[src/rtl/layer4_buf_ctrl.sv]
// rtl/layer4_buf_ctrl.sv - layer4 SRAM fill/readback controller (port A writes, port B reads)
module layer4_buf_ctrl #(
  parameter int DEPTH = 144,
  parameter int AW    = 8
) (
  input  logic          CK,
  input  logic          RSTN,
  input  logic          clear,
  input  logic          wr_valid,
  output logic          wr_ready,
  input  logic [127:0]  wr_data,
  input  logic          rd_req,
  output logic          rd_ready,
  input  logic [AW-1:0] rd_addr,
  output logic          rd_valid,
  output logic [127:0]  rd_data,
  output logic          full,
  output logic [AW-1:0] wr_count,
  output logic          OEA,
  output logic          OEB,
  output logic          WEAN,
  output logic          WEBN,
  output logic [AW-1:0] A,
  output logic [AW-1:0] B,
  output logic [127:0]  DIA,
  output logic [127:0]  DIB,
  input  logic [127:0]  DOA,
  input  logic [127:0]  DOB
);

  typedef enum logic [1:0] {ST_EMPTY, ST_FILL, ST_FULL} state_t;

  localparam logic [AW-1:0] LAST_IDX  = AW'(DEPTH - 1);
  localparam logic [AW:0]   DEPTH_EXT = (AW + 1)'(DEPTH);

  state_t state;
  logic   wr_accept;
  logic   rd_accept;
  logic   unused_doa;

  // Handshakes; gated by RSTN so nothing is accepted while reset is held.
  // A read is only allowed below the write pointer, which also keeps A != B.
  always_comb begin
    wr_ready  = RSTN && !clear && (state != ST_FULL);
    wr_accept = wr_valid && wr_ready;
    rd_ready  = RSTN && !clear
                && ({1'b0, rd_addr} < {1'b0, wr_count})
                && ({1'b0, rd_addr} < DEPTH_EXT);
    rd_accept = rd_req && rd_ready;
  end

  // SRAM pin drive: port A write-only, port B read-only.
  always_comb begin
    WEAN    = !wr_accept;
    A       = wr_count;
    DIA     = wr_data;
    OEA     = 1'b0;
    WEBN    = 1'b1;
    DIB     = '0;
    OEB     = rd_accept;
    B       = rd_addr;
    rd_data = rd_valid ? DOB : '0;
  end

  // Port A read data has no consumer; reduce it so it is visibly consumed.
  assign unused_doa = ^DOA;

  // Fill state machine, write pointer and one-cycle read-valid pipeline.
  always_ff @(posedge CK or negedge RSTN) begin
    if (!RSTN) begin
      state    <= ST_EMPTY;
      wr_count <= '0;
      rd_valid <= 1'b0;
      full     <= 1'b0;
    end else begin
      // A read accepted before clear still returns its data.
      rd_valid <= rd_accept;
      if (clear) begin
        state    <= ST_EMPTY;
        wr_count <= '0;
        full     <= 1'b0;
      end else if (wr_accept) begin
        wr_count <= wr_count + 1'b1;
        if (wr_count == LAST_IDX) begin
          state <= ST_FULL;
          full  <= 1'b1;
        end else begin
          state <= ST_FILL;
        end
      end
    end
  end

endmodule

[config.mk]
export PLATFORM = asap7
export DESIGN_NAME = layer4_buf_ctrl
export DESIGN_NICKNAME = d
export VERILOG_FILES = /design/src/rtl/layer4_buf_ctrl.sv
export SDC_FILE = /design/constraint.sdc
export NUM_CORES = 1
export LEC_CHECK = 0
export CAP_MARGIN = 20
export CORE_AREA = 1 1 26.7 26.9
export CORNER = BC
export DETAILED_ROUTE_END_ITERATION = 7
export DIE_AREA = 0 0 27.7 27.9
export DONT_BUFFER_PORTS = 1
export PLACE_DENSITY = 0.3
export RECOVER_POWER = 25
export SLEW_MARGIN = 20
export SYNTH_ARGS = -nofsm -noshare
export SYNTH_HDL_FRONTEND = slang
export SYNTH_SLANG_ARGS = --single-unit
[constraint.sdc]
# times in ps, capacitances in fF
create_clock -name CK -period 230 [get_ports CK]
set_clock_uncertainty 20 [all_clocks]
set_input_delay 34.5 -clock CK [delete_from_list [all_inputs] [get_ports CK]]
set_output_delay 34.5 -clock CK [all_outputs]
set_load 2 [all_outputs]
==> impl_metrics.toml, run 1 <==
[critical_path]
max_stage_delay_ps = 47
rrSetupSlack_ps = 7
cp_max_fo = 3
end_kind = "output port"
worst_path_dominant_cell_family = "compound AO/OA/AOI/OAI gates"
arrival_ps = 191
cp-start-kind = "flip-flop"
crit_buf_inv = 0
path_cells = "XOR2x2 > OA211x2 > AO221x1 > AOI21x1 > AND2x4"
critPathKind = "reg -> out"
crit_slowest_cell = "DFFASRHQNx1"
cp.required_ps = 176

[global_routing]
grt_overflow_total = 0
grt_max_degree = 39
grt_pass1_vias = 2989
use_m2_pct = 3.40
grt_util_m3_pct = 3.00
grtUsagem4_pct = 6.64
grt_pass1_wl_um = 2970
grt_busiest_layer = "M4"
gr-usage-all-layers_pct = 3.58

[power]
p_sw_mw = 0.0860
combPwrFrac_pct = 36.8
p_seq_share_pct = 21.7
p_int_mw = 0.125
power_mw = 0.211
clockPowerShare_pct = 41.5
swShare_pct = 40.8
p_leak_nw = 24.1
vdd_drop_max_mv = 1.99
power_density_nw_per_um2 = 5060

[timing]
hold_viol_final = 0
min_period_ps = 245
post-route-period-util_pct = 107
worst_slack_ps = -15.0
tightest_slew_ps = 57.6
setup_viol = 2
max_slew_margin_pct = 82.0
final_max_slew_viol_count = 0
rsz0062_at_grt = "yes"
max_freq_ghz = 4.08

[detailed_routing]
drt_iter0_drc = 21
ant_nets = 0
first_pass_iters = 4
routed_wl_um = 2690
vias = 3084
post_drt_wl_per_cell_um = 4.29
drc_errors = 0
viasPerCell = 4.92

[logic_synthesis]
ys.warnings.count = 1
netlist_area_um2 = 43.9
synth_cell_types = 31
syn-instance-count = 499
yosys_register_bits = 12
synth.avg_cell_area_um2 = 0.0879
synth_seq_area_share_pct = 10.4

[final_layout]
fill_cells = 2420
final_common_cell = "AND2x2"
final_nets = 788
area_delta_synth_final_pct = -4.95
fin_util_pct = 6.34
final_cells = 627
final_cell_mix = "AND2x2, TIELOx1, BUFx3"
drive_gt1_share_pct = 50.6
insertedDiodeCount = 0

[placement]
portBuffers = 0
place.gp.congestion = 0.532
dp_cells = 600
dp_slack_ps = 5.65
dp_hpwl_um = 2440

[clocking]
cts.clk_slew.worst_paths_ps = 9
cts_root_buffer = "BUFx8"
tritoncts = "built"
cts_buffers = 3
insertion_delay_ps = 32
cts_buffer_depth = 2
htreeDepth = 1
cts.sinks = 12

[job]
cap_violations = 0

[floorplanning]
io_pins = 813
start_util_pct = 6.67
fp.coreArea_um2 = 658
die_y_um = 27.9
die-area_um2 = 773
fp.dieW_um = 27.7
num_rows = 95

[run_status]
outcome = "complete, but fails checks"
violations = "setup timing"

[min_path]
hp-class = "in -> reg"
kinds of logic after synthesis:
kind of cell,after synthesis,share of synthesized area (%)
AOI/OAI and AO/OA,13,3.66
xor gates and xnor gates,11,4.06
adders and majority gates,2,0.598
buffers and inverters,304,49.5
DFF,12,10.4
other,2,0.199
and+or+nand+nor,155,31.6
power groups by stage:
stage / registers (mW) / logic [mW] / clock network (mW)
6_report: 0.0458 / 0.0776 / 0.0874
5_1_grt: 0.0458 / 0.0818 / 0.0919
4_1_cts: 0.0458 / 0.0737 / 0.0894
3_5_place_dp: 0.0467 / 0.0661 / 0
3_3_place_gp: 0.0466 / 0.0661 / 0
2_1_floorplan: 0.0467 / 0.186 / 0
stage by stage:
step | setup TNS (ps) | instance area, um2 | hold WS (ps)
finish | -29.3 | 41.7 | 3.47
global placement | 0 | 37.3 | -1.98
CTS | -37.2 | 40.7 | 3.30
floorplan | 0 | 50.0 | -2.40
detailed placement | 0 | 37.3 | -1.98
global route | -52.3 | 41.7 | 3.37
metal layers:
metal | up-vias | wire length [um] | share of wire, %
M1 | 871 | - | -
M2 | 1125 | 455 | 17
M3 | 533 | 504 | 19
M4 | 421 | 883 | 33
M5 | 108 | 636 | 24
M6 | 26 | 176 | 6.5
M7 | - | 36 | 1.3
what timing repair did:
item,in CTS,in global routing
endpoints found under the hold margin,14,0
resized for setup,4,7
setup endpoints to repair,79,79
hold buffers,7,0
setup buffers,6,3
cloned,6,2
pin swaps,5,7
state kept, by name, indices dropped and copies added, names as in the netlist:
| register | flops |
|---|---|
| A | 8 |
| state | 2 |
| full | 1 |
| rd_valid | 1 |
final cells by class:
cell class	instances	area (um2)	area share, %
multi-input cells	181	17.9	42.8
well taps	238	6.94	16.6
tie cells	142	6.21	14.9
repair buffers	35	4.86	11.6
flip-flops and latches	12	4.55	10.9
inverters	16	0.744	1.78
clock buffers	3	0.525	1.26
synth_stat cells:
cell	instances	area share (%)
OA211x2	2	0.53
MAJx2	2	0.60
OR5x1	1	0.27
AND4x1	1	0.23
AOI21x1	1	0.27
INVx1	15	1.5
AND5x1	1	0.27
AND3x1	4	0.80
AO221x1	1	0.33
AO21x1	4	0.80
OAI21x1	1	0.27
NOR3x1	1	0.37
DFFASRHQNx1	12	10
TIEHIx1	1	0.10
AO211x2	1	0.53
AO22x1	1	0.30
AOI211x1	1	0.40
OA21x2	1	0.23
XNOR2x2	4	1.5
INVx2	1	0.13
OR3x1	4	0.80
BUFx2	288	48
XOR2x2	6	2.2
AND2x2	137	27
XNOR2x1	1	0.40
AND3x2	1	0.23
OR2x2	1	0.20
TIELOx1	1	0.10
OR4x1	2	0.47
NAND2x2	1	0.33
AND2x4	1	0.33
final timing paths:
| kind | startpoint | endpoint | cells after the start |
|---|---|---|---|
| worst max-delay path | A[4]$_DFFE_PN0P_ | OEB | 5 |
| worst min-delay path | wr_valid | A[3]$_DFFE_PN0P_ | 2 |
| worst max register to register | A[4]$_DFFE_PN0P_ | A[7]$_DFFE_PN0P_ | 6 |
| worst min register to register | full$_DFFE_PN0P_ | full$_DFFE_PN0P_ | 2 |
| max in group asynchronous | RSTN | A[7]$_DFFE_PN0P_ | 3 |
| min in group asynchronous | RSTN | A[3]$_DFFE_PN0P_ | 3 |
No activity file was read; power rests on OpenSTA's default activity.
==> run 2: changes to the inputs <==
--- a/config.mk
+++ b/config.mk
@@ -6,10 +6,10 @@
 export NUM_CORES = 1
 export LEC_CHECK = 0
 export CAP_MARGIN = 20
-export CORE_AREA = 1 1 26.7 26.9
+export CORE_AREA = 0.5 0.5 27.7 27.9
 export CORNER = BC
 export DETAILED_ROUTE_END_ITERATION = 7
-export DIE_AREA = 0 0 27.7 27.9
+export DIE_AREA = 0 0 28.2 28.4
 export DONT_BUFFER_PORTS = 1
 export PLACE_DENSITY = 0.3
 export RECOVER_POWER = 25
==> run 2 against run 1 <==
Effect of this change:
- the run still ends with setup timing unresolved
- clock power shrank 0.9%
- count of clock-buffer cells in the layout is the same
- cell area shrank 7.0%
- critical path type unchanged
==> impl_metrics.toml, run 2 (synthesis gave the netlist of run 1 again) <==
[run_status]
outcome = "complete, but fails checks"
violations = "setup timing"

[timing]
hold_viol_final = 0
min_period_ps = 240
timing.hold.ws_ps = 4.56
final_max_slew_viol_count = 0
post-route-period-util_pct = 104
rsz0062_at_grt = "yes"
max_freq_ghz = 4.16
setup_viol = 2
worst_slack_ps = -10.2
tightest_slew_ps = 60.2
setup_tns_ps = -14.8
max_slew_margin_pct = 81.2

[power]
vdd_drop_max_mv = 1.89
power_mw = 0.205
p_leak_nw = 19.3
power_density_nw_per_um2 = 5290

[critical_path]
rr_startpoint = "A[3]$_DFFE_PN0P_"
cp.required_ps = 176
r2r.worst_path.cells = 6
rrSetupSlack_ps = 9
max_stage_delay_ps = 48
arrival_ps = 186
worst_path_dominant_cell_family = "compound AO/OA/AOI/OAI gates"
end_kind = "output port"
cp-start-kind = "flip-flop"
cp_max_fo = 3
critPathKind = "reg -> out"
crit_buf_inv = 0
startpoint = "A[4]$_DFFE_PN0P_"
r2r-end = "A[7]$_DFFE_PN0P_"
crit_slowest_cell = "DFFASRHQNx1"
path_cells = "XOR2x2 > OA211x2 > AO221x1 > AOI21x1 > AND2x4"

[placement]
place.gp.congestion = 0.515
dp_hpwl_um = 2400
dp_slack_ps = 16.9
portBuffers = 0
dp_cells = 615
dpl-instance-area_um2 = 37.4

[min_path]
hp-class = "in -> reg"
holdPathEnd = "A[3]$_DFFE_PN0P_"
worst_hold_path.num_cells = 2
hold_start = "wr_valid"

[clocking]
cts_buffers = 3
htreeDepth = 1
cts_root_buffer = "BUFx8"
tritoncts = "built"
cts.clk_slew.worst_paths_ps = 9
cts_buffer_depth = 2
insertion_delay_ps = 32
cts.sinks = 12

[final_layout]
area_delta_synth_final_pct = -11.6
final_cells = 628
largest_reg_flops = 8
drive_gt1_share_pct = 48.8
final_cell_mix = "AND2x2, TIELOx1, INVx1"
insertedDiodeCount = 0
final_cell_area_um2 = 38.8
fin_util_pct = 5.24
final_common_cell = "AND2x2"
final_nets = 774
fill_cells = 2655

[global_routing]
grt_pass1_vias = 2737
grt_overflow_total = 0
grt_pass1_wl_um = 2850
grt_max_degree = 73
gr-usage-all-layers_pct = 3.39

[floorplanning]
num_rows = 101
die_y_um = 28.4
die-area_um2 = 801
io_pins = 813
start_util_pct = 5.93
fp.dieW_um = 28.2
fp.coreArea_um2 = 739

[detailed_routing]
wl_m3_um = 519
vias = 3025
ant_nets = 0
post_drt_wl_per_cell_um = 4.05
wl_m2_um = 392
drt_iter0_drc = 26
m4_length_um = 744
first_pass_iters = 4
routed_wl_um = 2540
drc_errors = 0
viasPerCell = 4.82

[job]
cap_violations = 0
-- run 2: changes by cell type in the layout (fill, tap and decap cells not counted), sizes merged --
cell,before,now
BUF,38,24
-- run 2: worst reg2reg max path, stage by stage (launching register included) --
cell and delay [ps]:
DFFASRHQNx1 46, BUFx3 19, BUFx3 15, OR4x1 29
OR5x1 46, OAI21x1 13, AND3x2 21
-- run 2: worst max-delay path by stage --
| stage | cells after the start | end | slack [ps] |
|---|---|---|---|
| finish | 5 | OEB | -10 |
| global route | 5 | OEB | -18 |
| CTS | 5 | OEB | -15 |
| detailed placement | 5 | OEB | 17 |
| global placement | 5 | OEB | 14 |
| floorplan | 5 | OEB | 17 |
-- run 2: repair_timing --
item / in CTS / in global routing
endpoints found under the setup margin: 2 / 18
hold buffers: 8 / 0
setup buffers: 2 / 0
pin swaps: 5 / 0
hold endpoints to repair: 14 / 0
cloned: 0 / 0
gates resized for setup: 0 / 2
-- run 2: routing by layer --
metal / track usage [%] / share of wire, % / up-vias
M7: 0.470 / 1.4 / -
M6: 3.37 / 9.5 / 26
M5: 4.31 / 24 / 140
M4: 5.43 / 29 / 369
M3: 3.19 / 20 / 545
M2: 2.77 / 15 / 1102
M1: - / - / 843
-- run 2: area by class of cell --
type	count	area, um2	area share, %
Timing Repair Buffer	21	1.81	4.66
Multi-Input combinational cell	181	17.6	45.3
Clock buffer	3	0.525	1.35
Tap cell	253	7.38	19.0
Inverter	16	0.729	1.88
Sequential cell	12	4.55	11.7
Tie cell	142	6.21	16.0
-- run 2: power by group --
part	switching, mW	internal [mW]	leakage, nW	total (mW)
registers	0.000873	0.0450	1.20	0.0459
clock network	0.0277	0.0590	0.457	0.0866
logic	0.0551	0.0174	17.6	0.0725
total	0.0836	0.121	19.3	0.205
